File: src/rtl/tone_note_player.sv
// Square-wave note player: accepts one note (half-period, duration in ticks), plays it,
// then holds a silent gap before signalling completion and accepting the next note.
module tone_note_player #(
    parameter int CNT_W     = 22,
    parameter int DUR_W     = 16,
    parameter int TICK_DIV  = 50000,
    parameter int GAP_TICKS = 10
) (
    input  logic             clk,
    input  logic             rst_n,
    input  logic             note_valid,
    output logic             note_ready,
    input  logic [CNT_W-1:0] note_period,
    input  logic [DUR_W-1:0] note_dur,
    output logic             sound,
    output logic             busy,
    output logic             done
);

    localparam int PRE_W = (TICK_DIV > 1) ? $clog2(TICK_DIV) : 1;
    localparam int GAP_W = (GAP_TICKS > 0) ? $clog2(GAP_TICKS + 1) : 1;
    localparam logic [PRE_W-1:0] PRE_LAST = PRE_W'(TICK_DIV - 1);
    localparam logic [GAP_W-1:0] GAP_LOAD = GAP_W'(GAP_TICKS);

    typedef enum logic [1:0] {
        ST_IDLE = 2'd0,
        ST_PLAY = 2'd1,
        ST_GAP  = 2'd2
    } state_t;

    state_t             state_r, state_s;
    logic [CNT_W-1:0]   period_r, period_s;
    logic [CNT_W-1:0]   phase_r, phase_s;
    logic [DUR_W-1:0]   dur_r, dur_s;
    logic [PRE_W-1:0]   presc_r, presc_s;
    logic [GAP_W-1:0]   gap_r, gap_s;
    logic               sound_r, sound_s;
    logic               done_r, done_s;
    logic               ready_r, busy_r;
    logic               tick_s;

    assign tick_s     = (presc_r == PRE_LAST);
    assign note_ready = ready_r;
    assign busy       = busy_r;
    assign sound      = sound_r;
    assign done       = done_r;

    // Next-state, counter and output decode
    always_comb begin
        state_s  = state_r;
        period_s = period_r;
        phase_s  = phase_r;
        dur_s    = dur_r;
        presc_s  = presc_r;
        gap_s    = gap_r;
        sound_s  = sound_r;
        done_s   = 1'b0;
        case (state_r)
            ST_IDLE: begin
                if (note_valid) begin
                    period_s = note_period;
                    dur_s    = note_dur;
                    phase_s  = {CNT_W{1'b0}};
                    presc_s  = {PRE_W{1'b0}};
                    sound_s  = 1'b0;
                    if (note_dur == {DUR_W{1'b0}}) begin
                        done_s = 1'b1;
                    end else begin
                        state_s = ST_PLAY;
                    end
                end else begin
                    state_s = ST_IDLE;
                end
            end
            ST_PLAY: begin
                if (tick_s) begin
                    presc_s = {PRE_W{1'b0}};
                end else begin
                    presc_s = presc_r + PRE_W'(1);
                end
                if (tick_s && (dur_r == DUR_W'(1))) begin
                    // Last tick of the note: silence and move on to the gap (if any)
                    sound_s = 1'b0;
                    phase_s = {CNT_W{1'b0}};
                    dur_s   = {DUR_W{1'b0}};
                    if (GAP_TICKS == 0) begin
                        state_s = ST_IDLE;
                        done_s  = 1'b1;
                    end else begin
                        state_s = ST_GAP;
                        gap_s   = GAP_LOAD;
                    end
                end else begin
                    if (tick_s) begin
                        dur_s = dur_r - DUR_W'(1);
                    end else begin
                        dur_s = dur_r;
                    end
                    if (period_r == {CNT_W{1'b0}}) begin
                        sound_s = 1'b0;
                    end else if (phase_r == period_r) begin
                        sound_s = ~sound_r;
                        phase_s = {CNT_W{1'b0}};
                    end else begin
                        phase_s = phase_r + CNT_W'(1);
                    end
                end
            end
            ST_GAP: begin
                sound_s = 1'b0;
                if (tick_s) begin
                    presc_s = {PRE_W{1'b0}};
                    if (gap_r == GAP_W'(1)) begin
                        state_s = ST_IDLE;
                        gap_s   = {GAP_W{1'b0}};
                        done_s  = 1'b1;
                    end else begin
                        gap_s = gap_r - GAP_W'(1);
                    end
                end else begin
                    presc_s = presc_r + PRE_W'(1);
                end
            end
            default: begin
                state_s = ST_IDLE;
                sound_s = 1'b0;
            end
        endcase
    end

    // State, counters and registered outputs
    always_ff @(posedge clk or negedge rst_n) begin
        if (!rst_n) begin
            state_r  <= ST_IDLE;
            period_r <= {CNT_W{1'b0}};
            phase_r  <= {CNT_W{1'b0}};
            dur_r    <= {DUR_W{1'b0}};
            presc_r  <= {PRE_W{1'b0}};
            gap_r    <= {GAP_W{1'b0}};
            sound_r  <= 1'b0;
            done_r   <= 1'b0;
            ready_r  <= 1'b1;
            busy_r   <= 1'b0;
        end else begin
            state_r  <= state_s;
            period_r <= period_s;
            phase_r  <= phase_s;
            dur_r    <= dur_s;
            presc_r  <= presc_s;
            gap_r    <= gap_s;
            sound_r  <= sound_s;
            done_r   <= done_s;
            ready_r  <= (state_s == ST_IDLE);
            busy_r   <= (state_s != ST_IDLE);
        end
    end

endmodule
File: config.mk
export PLATFORM = ihp-sg13g2
export DESIGN_NAME = tone_note_player
export DESIGN_NICKNAME = d
export VERILOG_FILES = /design/src/rtl/tone_note_player.sv
export SDC_FILE = /design/constraint.sdc
export NUM_CORES = 1
export LEC_CHECK = 0
export ABC_AREA = 1
export BUFFER_PORTS_ARGS = -buffer_cell sg13g2_buf_2
export CAP_MARGIN = 30
export CORE_MARGIN = 20
export CORE_UTILIZATION = 60
export CTS_CLUSTER_DIAMETER = 200
export CTS_CLUSTER_SIZE = 6
export DETAILED_ROUTE_END_ITERATION = 6
export GPL_ROUTABILITY_DRIVEN = 0
export PLACE_DENSITY = 0.83
export RECOVER_POWER = 25
export REMOVE_ABC_BUFFERS = 1
export SLEW_MARGIN = 15
export SYNTH_ARGS = -nofsm -noshare
export SYNTH_HDL_FRONTEND = slang
export SYNTH_SLANG_ARGS = --single-unit
File: constraint.sdc
create_clock -name clk -period 3.55 [get_ports clk]
set_input_delay 0.355 -clock clk [delete_from_list [all_inputs] [get_ports clk]]
set_output_delay 0.355 -clock clk [all_outputs]
set_load 0.005 [all_outputs]
* Word-level counts from Yosys, hierarchy flattened
Index checks and enable logic that the tools add are counted.
** Word-level totals
- Register bits :: 86
- Bits of input ports :: 41
- Logic and storage cells :: 75
** Cells by class
- $add $sub $neg :: 4
- Equal/unequal tests :: 12
- Muxes and demuxes :: 32
- Bitwise operators :: 1
- Reduce and logical (&&, ||, !) cells :: 16
** Operators with widths (count)
- 22-bit 2-to-1 mux :: 4
- 16-bit 2-to-1 mux :: 5
- 16-bit case mux with 2 select lines :: 2
- 22-bit case mux with 2 select lines :: 1
- 22-bit by 1-bit adder with 22-bit output (second input constant) :: 1
- 22-bit equality test :: 1
- 22-bit zero test :: 1
- 16-bit by 1-bit adder with 16-bit output (second input constant) :: 1
- 16-bit by 1-bit equality test with 1-bit output (second input constant) :: 1
- 16-bit equality test (second input constant) :: 1
- 16-bit zero test :: 1
- 16-bit by 1-bit subtractor with 16-bit output (second input constant) :: 1
- 4-bit 2-to-1 mux :: 3
- 2-bit 2-to-1 mux :: 5
- 3-bit AND reduction :: 3
- 1-bit 2-to-1 mux :: 8
- 4-bit case mux with 2 select lines :: 1
- 2-bit nonzero test :: 4
- 2-bit inequality test (second input constant) :: 3
- 3-bit inequality test (second input constant) :: 2
- 2-bit case mux with 3 select lines :: 1
- 2-bit AND reduction :: 3
- 4-bit by 1-bit equality test with 1-bit output (second input constant) :: 1
- 2-bit zero test :: 2
- 8 further kinds :: 9

* Logic depth before layout (Yosys ltp)
Gate-level depths: netlist of the first run.
- Word-level depth :: 5
- Gate-level depth with buffers :: 15
- Gate-level depth less buffers :: 15

* Worst setup path after synthesis of the first run
OpenSTA, ideal clock, no wires.
- Path kind :: register to register
- Start :: register phase_r[1]
- End :: register phase_r[20]
- Arrival :: 1.259 ns
- Required time :: 3.424 ns
- Slack :: 2.164 ns
- Cell stages (with the launch flop) :: 11
- Buffers on the path :: 0
- Cells stage by stage :: dfrbpq_1 -> nand2_2 -> nor3_2 -> nand4_1 -> nor3_2 -> nand4_1 -> nor3_2 -> nand2_1 -> a21oi_1 -> nand3_1 -> o21ai_1
** Between the ends
- Cells in the longest elaborated chain, start to end :: 5
- Elaborated cells on any way between the ends :: 6
- Classes of those cells :: add/sub: 1; eq/ne: 1; mux: 4
** Ends and longest elaborated chain
- start, declared :: line 33 : logic [CNT_W-1:0] phase_r, phase_s;
- start signal, assigned :: line 136 : phase_r <= {CNT_W{1'b0}};
- start signal, assigned :: line 147 : phase_r <= phase_s;
- 22-bit by 1-bit adder with 22-bit output or 22-bit equality test (tied branches) :: line 105, 101
- 22-bit 2-to-1 mux (*) :: line 101 : end else if (phase_r == period_r) begin
- 22-bit 2-to-1 mux (*) :: line 99 : if (period_r == {CNT_W{1'b0}}) begin
- 22-bit 2-to-1 mux (*) :: line 81 : if (tick_s && (dur_r == DUR_W'(1))) begin
- 22-bit case mux with 2 select lines (*) :: line 58 : case (state_r)
Every way passes the cells marked *; elsewhere a longest branch is shown, timed or not. The select of a mux whose other input is x is not followed.
A chain may end at the register's enable or synchronous reset.

* Worst setup path in the final report of the first run
- Start :: register dur_r[0]
- End :: register phase_r[5]
** Between the ends
- Cells in the longest elaborated chain, start to end :: 4
- Elaborated cells on any way between the ends :: 6
- Classes of those cells :: eq/ne: 2; mux: 2; reduce/logical: 2
** Ends and longest elaborated chain
- start, declared :: line 34 : logic [DUR_W-1:0] dur_r, dur_s;
- start signal, assigned :: line 137 : dur_r <= {DUR_W{1'b0}};
- start signal, assigned :: line 148 : dur_r <= dur_s;
- 16-bit by 1-bit equality test with 1-bit output (*) :: line 81
- 1-bit logical AND (*) :: line 81
- 3-bit inequality test (no line) or 22-bit 2-to-1 mux (tied branches)
- 3-bit AND reduction (no line) or 22-bit case mux with 2 select lines (tied branches)
Every way passes the cells marked *; elsewhere a longest branch is shown, timed or not.

==> results.json, run 1 <==
{
  "worstPathRequired_ns": 3.74,
  "synth_comb_area_leader": "simple AND/OR/NAND/NOR gates",
  "vias": 4034,
  "final.setup.worst_slack_ns": 1.30,
  "max_fanout_violation_count": 1,
  "drive_above_1_share_pct": 14.1,
  "mostFrequentLayoutCell": "sg13g2_dfrbpq_1",
  "cts.repair_timing.setup_buffer_count": 0,
  "final_nets": 655,
  "floorplan.initialDensity_pct": 62.5,
  "total_power_per_unit_cell_area_nw_per_um2": 217,
  "row_count": 30,
  "ys_top_cells_by_area": "sg13g2_dfrbpq_1 51%, sg13g2_o21ai_1 6.1%, sg13g2_nand2_1 5.4%",
  "avgRoutedWirePerCell_um": 24.7,
  "timing.hold.worst_path_depth": 3,
  "yosysSeqAreaShare_pct": 50.8,
  "crit_type": "reg -> reg",
  "timing.critical_path.slowest_cell_delay_ns": 0.36,
  "totalPowerFinal_mw": 2.00,
  "floorplan.io_pins": 45,
  "cts-root-to-sink-buffers": 2,
  "cts-htree-levels": 4,
  "combPwrFrac_pct": 3.9,
  "setup_viol_count_final": 0,
  "slew_headroom_pct": 78.2,
  "final-max-slew-violation-count": 0,
  "die-height_um": 158,
  "insertedDiodeCount": 0,
  "clkLatencyLatePin_ns": 0.34,
  "portBuffers": 44,
  "drt-initial-drc-count": 263,
  "synthesis.area_per_instance_um2": 15.5,
  "worstSetupPathDepth": 12,
  "failed_checks": "max-fanout violations",
  "final_worst_path_period_need_ns": 2.25,
  "placed_cells": 595,
  "cts-buffers-inserted": 17,
  "global_route.usage.total_pct": 8.78,
  "synth.cell_area_um2": 8300,
  "yosysTopAreaCellShare_pct": 50.8,
  "leakagePower_nw": 311,
  "layoutNonFillerInstCount": 622,
  "dr.pass1.iters": 4,
  "fin_skew_ns": 0.00582,
  "yosys_warnings": 1,
  "timing.final.hold_violations": 0,
  "synth_compound_area_share_pct": 11.8,
  "finalCoreUtilization_pct": 69.3,
  "grt_max_degree": 17,
  "most-common-layout-cells": "86 x sg13g2_dfrbpq_1, 84 x sg13g2_inv_1, 62 x sg13g2_nand2_1, 56 x sg13g2_nor2_1, 56 x sg13g2_o21ai_1",
  "vias_per_cell": 6.49,
  "pre_cts_ws_ns": 1.40,
  "timing.hold.worst.start": "note_period[4]",
  "worst_setup_path_start_kind": "flip-flop",
  "postSynthCellCount": 535,
  "hold_path_class": "in -> reg",
  "drc_errors": 0,
  "power_switching_share_pct": 16.0,
  "fmax_mhz": 445,
  "antenna_found_initial": 0,
  "worstPathCellList": "inv_1 > nor4_1 > nand4_1 > o21ai_1 > o21ai_1 > inv_8 > buf_1 > buf_1 > nand2_1 > nor2_1 > nor2_1 > nor3_1",
  "grt_setup_unrepaired": "false",
  "fp.dieArea_um2": 24800,
  "vdd_drop_max_v": 0.00476,
  "worst-path-max-fanout": 8,
  "crit_family": "simple AND/OR/NAND/NOR gates",
  "rrSetupSlack_ns": 1.30,
  "tightestPinTransition_ns": 0.546,
  "tap-cell-count": 0,
  "maxCapViolCount": 0,
  "seq_power_share_pct": 65.9,
  "reported_net_switching_power_mw": 0.320,
  "post_synth_num_cell_types": 34,
  "grt_first_pass_wirelength_um": 24800,
  "power.share.clock_pct": 30.3,
  "layout_area_overhead_pct": 10.9,
  "detail_route.wirelength_um": 15400,
  "via_count_of_the_first_global_routing_pass": 4072,
  "numClockSinks": 86,
  "p_int_mw": 1.68,
  "worst_setup_hold_path_clk_slew_ns": 0.04,
  "final.period_utilization_pct": 63.3,
  "cts-root-buf": "sg13g2_buf_4",
  "ant_nets": 0,
  "ctsResizeCount": 0,
  "cp_slowest_cell": "sg13g2_o21ai_1",
  "synth.area.mux_share_pct": 2.84,
  "synth_xor_area_share_pct": 2.80,
  "worst_hold_path.endpoint": "period_r[4]",
  "critical_path.n_buffers_inverters": 4,
  "flip_flop_and_latch_count_after_synthesis": 86,
  "die_w_um": 158,
  "worst_ep_arrival_time_ns": 2.43,
  "setup_tns_ns": 0,
  "endpoint_class_of_the_critical_path": "flip-flop",
  "synth_simple_gate_area_share_pct": 24.8,
  "globalRoute.totalOverflow": 0,
  "dp_hpwl_um": 11900,
  "worst_r2r_endpoint": "phase_r[5]",
  "cts.hold.buffers_added": 0,
  "clock_tree_from_tritoncts": "built",
  "critical_path.reg2reg.startpoint": "dur_r[0]",
  "synth_area_leader_cell": "sg13g2_dfrbpq_1",
  "floorplan.core_area_um2": 13300,
  "outcome": "finished with violations",
  "reg2reg_depth": 12
}
[how the worst max path moves through the flow]
stage | startpoint | endpoint
final | dur_r[0] | phase_r[5]
after global routing | dur_r[4] | phase_r[5]
after CTS | dur_r[0] | phase_r[5]
after detailed placement | dur_r[0] | phase_r[5]
after global placement | period_r[12] | phase_r[12]
after floorplan | note_valid | dur_r[6]
[layer usage]
metal	wire (µm)	GRT usage, %	up-vias
Metal3	6970	14.0	148
Metal1	-	-	2035
Metal2	7670	21.8	1842
Metal4	710	0.205	9
Metal5	25	0	-
[flip-flops by register name (all words and copies together) (netlist names)]
signal	flops
done	1
note_ready	1
busy	1
gap_r	4
phase_r	22
dur_r	16
state_r	2
sound	1
presc_r	16
period_r	22
[logic make-up after synthesis]
kind of cell,count (synthesis)
and+or+nand+nor,229
AOI/OAI and AO/OA,101
buffers and inverters,90
DFF,86
xor gates and xnor gates,16
muxes,13
[power groups by stage]
| stage | Clock, mW | Sequential, mW | Combinational, mW |
|---|---|---|---|
| global placement | 0 | 1.33 | 0.0725 |
| global route | 0.646 | 1.32 | 0.0850 |
| CTS | 0.610 | 1.32 | 0.0774 |
| detailed placement | 0 | 1.33 | 0.0753 |
| finish | 0.605 | 1.32 | 0.0771 |
| floorplan | 0 | 1.32 | 0.0365 |
[metrics by stage]
stage,instance area (µm²),hold slack [ns]
final,9200,0.178
after global routing,9200,0.142
after CTS,9210,0.170
after detailed placement,8760,0.287
after global placement,8760,0.285
after floorplan,8140,0.270
[area by class of cell]
cell class	instances	area, µm²
fillers	630	4080
clock buffers	17	392
inverters	76	428
repair buffers	74	615
multi-input cells	359	3500
flip-flops and latches	86	4210
clock inverters	10	54.4
[cell usage after synthesis (all sizes together)]
master	count
nand2b	12
nand3	15
inv	76
and4	1
nand2	69
o21ai	56
and2	1
nor2	63
xor2	9
a221oi	4
nor2b	9
mux2	13
dfrbpq	86
nor3	17
nand3b	5
a21oi	25
nand4	15
xnor2	7
nor4	19
and3	3
a22oi	13
a21o	3
buf	14
[worst min-delay path: cells and delay by family]
kind | cells | cell delay, ns
buffers and inverters | 1 | 0.06
AND/OR/NAND/NOR | 1 | 0.04
AO/OA/AOI/OAI | 1 | 0.04
Note: power is estimated with default switching activity, not from simulation.
==> run 2, diff against run 1 <==
--- a/config.mk
+++ b/config.mk
@@ -5,16 +5,16 @@
 export SDC_FILE = /design/constraint.sdc
 export NUM_CORES = 1
 export LEC_CHECK = 0
-export ABC_AREA = 1
+export ABC_AREA = 0
 export BUFFER_PORTS_ARGS = -buffer_cell sg13g2_buf_2
 export CAP_MARGIN = 30
 export CORE_MARGIN = 20
-export CORE_UTILIZATION = 60
+export CORE_UTILIZATION = 54
 export CTS_CLUSTER_DIAMETER = 200
 export CTS_CLUSTER_SIZE = 6
 export DETAILED_ROUTE_END_ITERATION = 6
 export GPL_ROUTABILITY_DRIVEN = 0
-export PLACE_DENSITY = 0.83
+export PLACE_DENSITY = 0.78
 export RECOVER_POWER = 25
 export REMOVE_ABC_BUFFERS = 1
 export SLEW_MARGIN = 15
==> constraint.sdc (replaced) <==
create_clock -name clk -period 2 [get_ports clk]
set_input_delay 0.2 -clock clk [delete_from_list [all_inputs] [get_ports clk]]
set_output_delay 0.2 -clock clk [all_outputs]
set_load 0.005 [all_outputs]
==> results.json, run 2 <==
{
  "postSynthCellCount": 544,
  "drive_above_1_share_pct": 10.8,
  "yosys.cell_count.top_type": "sg13g2_dfrbpq_1",
  "synthesis.area_per_instance_um2": 16.2,
  "pre_cts_ws_ns": 0.233,
  "clock_tree_from_tritoncts": "built",
  "timing.critical_path.slowest_cell_delay_ns": 0.29,
  "crit_type": "reg -> reg",
  "row_count": 33,
  "max_fanout_violation_count": 1,
  "ant_nets": 0,
  "synth_compound_area_share_pct": 14.0,
  "floorplan.core_area_um2": 15900,
  "most_frequent_cell_on_critical_path": "sg13g2_o21ai_1",
  "mostFrequentLayoutCell": "sg13g2_dfrbpq_1",
  "grt_max_degree": 17,
  "worstPathRequired_ns": 2.22,
  "final_worst_path_period_need_ns": 1.77,
  "insertedDiodeCount": 0,
  "vias": 4239,
  "dr.pass1.iters": 4,
  "worst_setup_path_start_kind": "flip-flop",
  "worst-path-max-fanout": 8,
  "worst_ep_arrival_time_ns": 1.99,
  "numClockSinks": 86,
  "synth.cell_area_um2": 8800,
  "yosys-top-cells-count": "86 x sg13g2_dfrbpq_1, 61 x sg13g2_o21ai_1, 34 x sg13g2_nor2_1, 33 x sg13g2_nand2_1, 28 x sg13g2_a22oi_1",
  "final.period_utilization_pct": 88.7,
  "tightestPinTransition_ns": 0.401,
  "avgRoutedWirePerCell_um": 26.1,
  "die_w_um": 168,
  "die-height_um": 168,
  "fmax_mhz": 564,
  "vias_per_cell": 6.75,
  "floorplan.io_pins": 45,
  "clkLatencyLatePin_ns": 0.34,
  "final.setup.worst_slack_ns": 0.227,
  "dp_hpwl_um": 12600,
  "timing.final.hold_violations": 0,
  "fp.dieArea_um2": 28100,
  "worst_setup_hold_path_clk_slew_ns": 0.04,
  "yosysSeqAreaShare_pct": 47.9,
  "cts-root-buf": "sg13g2_buf_4",
  "tap-cell-count": 0,
  "cts-buffers-inserted": 17,
  "maxCapViolCount": 0,
  "via_count_of_the_first_global_routing_pass": 4196,
  "grt_setup_unrepaired": "false",
  "regs_by_ff_count": "period_r (22), phase_r (22)",
  "hold_path_class": "in -> reg",
  "synth.area.mux_share_pct": 4.95,
  "drt-initial-drc-count": 286,
  "layout_area_overhead_pct": 9.85,
  "grt_first_pass_wirelength_um": 26700,
  "ys_top_cells_by_area": "sg13g2_dfrbpq_1 48%, sg13g2_o21ai_1 6.3%, sg13g2_mux2_1 4.9%",
  "multi_input_comb_area_um2": 4150,
  "ctsResizeCount": 0,
  "slew_headroom_pct": 84.0,
  "cts.hold.buffers_added": 0,
  "final_nets": 661,
  "leakagePower_nw": 441,
  "layout.filler_cells": 817,
  "post_synth_num_cell_types": 32,
  "synth_simple_gate_area_share_pct": 23.8,
  "flip_flop_and_latch_count_after_synthesis": 86,
  "worstPathCellList": "nand4_1 > or4_1 > nor4_2 > o21ai_1 > buf_1 > a22oi_1 > o21ai_1",
  "total_power_per_unit_cell_area_nw_per_um2": 390,
  "detail_route.wirelength_um": 16400,
  "cts-htree-levels": 4,
  "outcome": "finished with violations",
  "cts.repair_timing.setup_buffer_count": 0,
  "totalPowerFinal_mw": 3.77,
  "floorplan.initialDensity_pct": 55.5,
  "setup_viol_count_final": 0,
  "final-max-slew-violation-count": 0,
  "seq_area_um2": 4210,
  "failed_checks": "max-fanout violations",
  "antenna_found_initial": 0,
  "synth_area_leader_cell": "sg13g2_dfrbpq_1",
  "reg2reg_depth": 7,
  "most-common-layout-cells": "86 x sg13g2_dfrbpq_1, 61 x sg13g2_o21ai_1, 51 x sg13g2_buf_1, 44 x sg13g2_buf_2, 34 x sg13g2_nor2_1",
  "synth_xor_area_share_pct": 4.45,
  "yosys_warnings": 1,
  "endpoint_class_of_the_critical_path": "flip-flop",
  "globalRoute.totalOverflow": 0,
  "vdd_drop_max_v": 0.00601,
  "cts-root-to-sink-buffers": 2,
  "cp_slowest_cell": "sg13g2_o21ai_1",
  "portBuffers": 44,
  "yosysTopAreaCellShare_pct": 47.9,
  "global_route.usage.total_pct": 8.17,
  "postSynth.topFlopCell": "sg13g2_dfrbpq_1",
  "synth_comb_area_leader": "simple AND/OR/NAND/NOR gates",
  "fin_skew_ns": 0.00594,
  "timing.hold.worst_path_depth": 2,
  "drc_errors": 0
}
[run 2: cell types whose count changed after synthesis, sizes merged, moves of 21 or more]
cell	before	now
nor2	63	35
inv	76	16
buf	14	38
nand2	69	35
or2	0	21
and2	1	27
[run 2: layout make-up]
class	count	area share, %
Clock buffer	17	4.05
Multi-Input combinational cell	404	43.0
Inverter	16	0.901
Sequential cell	86	43.6
Timing Repair Buffer	95	7.95
Clock inverter	10	0.563
[run 2: worst paths after layout]
check / slack (ns) / start / to
max reg2reg: 0.23 / presc_r[1] / phase_r[4]
min in group asynchronous: 0.19 / rst_n / period_r[3]
max in group asynchronous: 1.27 / rst_n / phase_r[5]
max: 0.23 / presc_r[1] / phase_r[4]
min reg2reg: 0.29 / presc_r[9] / presc_r[9]
min: 0.05 / note_period[14] / period_r[14]
[run 2: logic make-up after synthesis]
kind of cell / count (synthesis)
flip-flops: 86
AND/OR/NAND/NOR: 228
AO/OA/AOI/OAI: 125
XOR/XNOR: 27
multiplexers: 24
buffers and inverters: 54
[run 2: worst max-delay path, delay by kind of cell, from the launching register on]
kind,cells,cell delay (ns)
buf+inv,1,0.22
simple gates,3,0.75
flops,1,0.22
compound gates,3,0.47
[run 2: metal layers]
layer   wire length (µm)  track usage [%]
Metal5                 0                0
Metal4               829            0.291
Metal3              6930             12.2
Metal2              8620             21.4
[run 2: per-stage QoR]
stage / hold WS (ns) / utilization (%) / std cells / setup TNS (ns) / area (µm²)
3_5_place_dp: 0.281 / 58.1 / 601 / 0 / 9230
5_1_grt: 0.0125 / 60.9 / 628 / 0 / 9670
6_report: 0.0485 / 60.9 / 628 / 0 / 9670
2_1_floorplan: 0.266 / - / 506 / -6.72 / 8460
4_1_cts: 0.0371 / 61.0 / 628 / 0 / 9670
3_3_place_gp: 0.278 / 58.1 / 601 / 0 / 9230
[run 2: power breakdown]
part / total (mW) / switching [mW] / internal [mW]
sequential: 2.48 / 0.0858 / 2.40
combinational: 0.215 / 0.0993 / 0.116
clock: 1.07 / 0.451 / 0.619
==> run 3, diff against run 2 <==
--- a/config.mk
+++ b/config.mk
@@ -8,7 +8,8 @@
 export ABC_AREA = 0
 export BUFFER_PORTS_ARGS = -buffer_cell sg13g2_buf_2
 export CAP_MARGIN = 30
-export CORE_MARGIN = 20
+export CORE_ASPECT_RATIO = 2
+export CORE_MARGIN = 24
 export CORE_UTILIZATION = 54
 export CTS_CLUSTER_DIAMETER = 200
 export CTS_CLUSTER_SIZE = 6
==> results.json, run 3 (synthesized netlist as in run 2, its figures left out) <==
{
  "hold-worst-slack_ns": 0.0943,
  "layoutNonFillerInstCount": 627,
  "crit_type": "reg -> reg",
  "worst-path-max-fanout": 8,
  "cts-root-to-sink-buffers": 2,
  "timing.final.hold_violations": 0,
  "avgRoutedWirePerCell_um": 28.3,
  "failed_checks": "max-fanout violations",
  "cts-root-buf": "sg13g2_buf_8",
  "drive_above_1_share_pct": 11.2,
  "detail_route.wirelength_um": 17700,
  "pre_cts_ws_ns": 0.202,
  "worstPathRequired_ns": 2.17,
  "worst_setup_path_start_kind": "flip-flop",
  "final-max-slew-violation-count": 0,
  "floorplan.core_area_um2": 16000,
  "drc_errors": 0,
  "layout_area_overhead_pct": 14.2,
  "max_fanout_violation_count": 1,
  "fmax_mhz": 541,
  "insertedDiodeCount": 0,
  "most_frequent_cell_on_critical_path": "sg13g2_o21ai_1",
  "dr.pass1.iters": 5,
  "cts.hold.buffers_added": 0,
  "slew_headroom_pct": 77.5,
  "fin_skew_ns": 0.00811,
  "grt_first_pass_wirelength_um": 28300,
  "vias_per_cell": 7.08,
  "maxCapViolCount": 0,
  "p_int_mw": 3.73,
  "die_w_um": 138,
  "floorplan.io_pins": 45,
  "tap-cell-count": 0,
  "final.period_utilization_pct": 92.4,
  "seq_power_share_pct": 55.6,
  "endpoint_class_of_the_critical_path": "flip-flop",
  "placed_cells": 600,
  "cp_slowest_cell": "sg13g2_o21ai_1",
  "clkLatencyLatePin_ns": 0.30,
  "portBuffers": 44,
  "power.share.clock_pct": 39.3,
  "dp_hpwl_um": 13800,
  "worst_ep_arrival_time_ns": 2.01,
  "die-height_um": 229,
  "ant_nets": 0,
  "floorplan.initialDensity_pct": 54.9,
  "combPwrFrac_pct": 5.1,
  "detailed_place.area_um2": 9250,
  "grt_setup_unrepaired": "false",
  "vias": 4437,
  "worstPathCellList": "nand4_1 > or4_1 > nor4_2 > o21ai_1 > buf_8 > a22oi_1 > o21ai_1",
  "total_power_per_unit_cell_area_nw_per_um2": 444,
  "leakagePower_nw": 442,
  "power_switching_share_pct": 16.5,
  "most-common-layout-cells": "86 x sg13g2_dfrbpq_1, 61 x sg13g2_o21ai_1, 48 x sg13g2_buf_1, 44 x sg13g2_buf_2, 34 x sg13g2_nor2_1",
  "grt_max_degree": 17,
  "hold_path_class": "in -> reg",
  "globalRoute.totalOverflow": 0,
  "global_route.usage.total_pct": 8.00,
  "final_worst_path_period_need_ns": 1.85,
  "finalInstanceArea_um2": 10100,
  "outcome": "finished with violations",
  "worst_setup_hold_path_clk_slew_ns": 0.03,
  "reported_net_switching_power_mw": 0.736,
  "final.setup.worst_slack_ns": 0.152,
  "setup_viol_count_final": 0,
  "row_count": 47,
  "clock_tree_from_tritoncts": "built",
  "tightestPinTransition_ns": 0.564,
  "final_nets": 660,
  "regs_by_ff_count": "period_r (22), phase_r (22)",
  "antenna_found_initial": 0,
  "via_count_of_the_first_global_routing_pass": 4190,
  "numClockSinks": 86,
  "timing.critical_path.slowest_cell_delay_ns": 0.35,
  "totalPowerFinal_mw": 4.47,
  "fp.dieArea_um2": 31600,
  "ctsResizeCount": 0,
  "drt-initial-drc-count": 419,
  "vdd_drop_max_v": 0.00723,
  "mostFrequentLayoutCell": "sg13g2_dfrbpq_1",
  "cts-buffers-inserted": 17,
  "cts-htree-levels": 4,
  "cts.repair_timing.setup_buffer_count": 0
}
[run 3: stage by stage]
stage,setup TNS [ns],util [%]
2_1_floorplan,-6.72,-
3_3_place_gp,0,57.7
3_5_place_dp,0,57.7
4_1_cts,0,62.7
5_1_grt,0,62.7
6_report,0,62.7
[run 3: power groups by stage]
stage	clock network [mW]	logic [mW]	registers, mW
2_1_floorplan	0	0.133	2.48
6_report	1.76	0.226	2.48
3_5_place_dp	0	0.222	2.50
4_1_cts	1.78	0.224	2.48
3_3_place_gp	0	0.215	2.50
5_1_grt	1.84	0.254	2.49
[run 3: final cells by class]
class	count	area (µm²)
Clock buffer	17	749
Inverter	16	87.1
Clock inverter	10	54.4
Sequential cell	86	4210
Fill cell	793	5980
Timing Repair Buffer	94	795
Multi-Input combinational cell	404	4150
[run 3: path summary, 6_finish.rpt]
kind / slack (ns) / cells past startpoint / to / start
min reg2reg: 0.30 / 2 / presc_r[9] / presc_r[9]
max reg2reg: 0.15 / 7 / phase_r[14] / presc_r[0]
min in group asynchronous: 0.40 / 2 / dur_r[11] / rst_n
max: 0.15 / 7 / phase_r[14] / presc_r[0]
min: 0.09 / 2 / period_r[11] / note_period[11]
max in group asynchronous: 1.23 / 3 / period_r[16] / rst_n
[run 3: worst max-delay path, delay by kind of cell (launching register included)]
family	cells	cell delay [ns]
buffers and inverters	1	0.18
and+or+nand+nor	3	0.80
AOI/OAI and AO/OA	3	0.52
DFF	1	0.23
[run 3: layer usage]
| metal | wire, µm | up-vias | global-route usage (%) |
|---|---|---|---|
| Metal3 | 6360 | 197 | 9.68 |
| Metal4 | 1240 | 0 | 0.222 |
| Metal5 | 0 | - | 0 |
| Metal2 | 10100 | 2074 | 24.0 |
| Metal1 | - | 2166 | - |
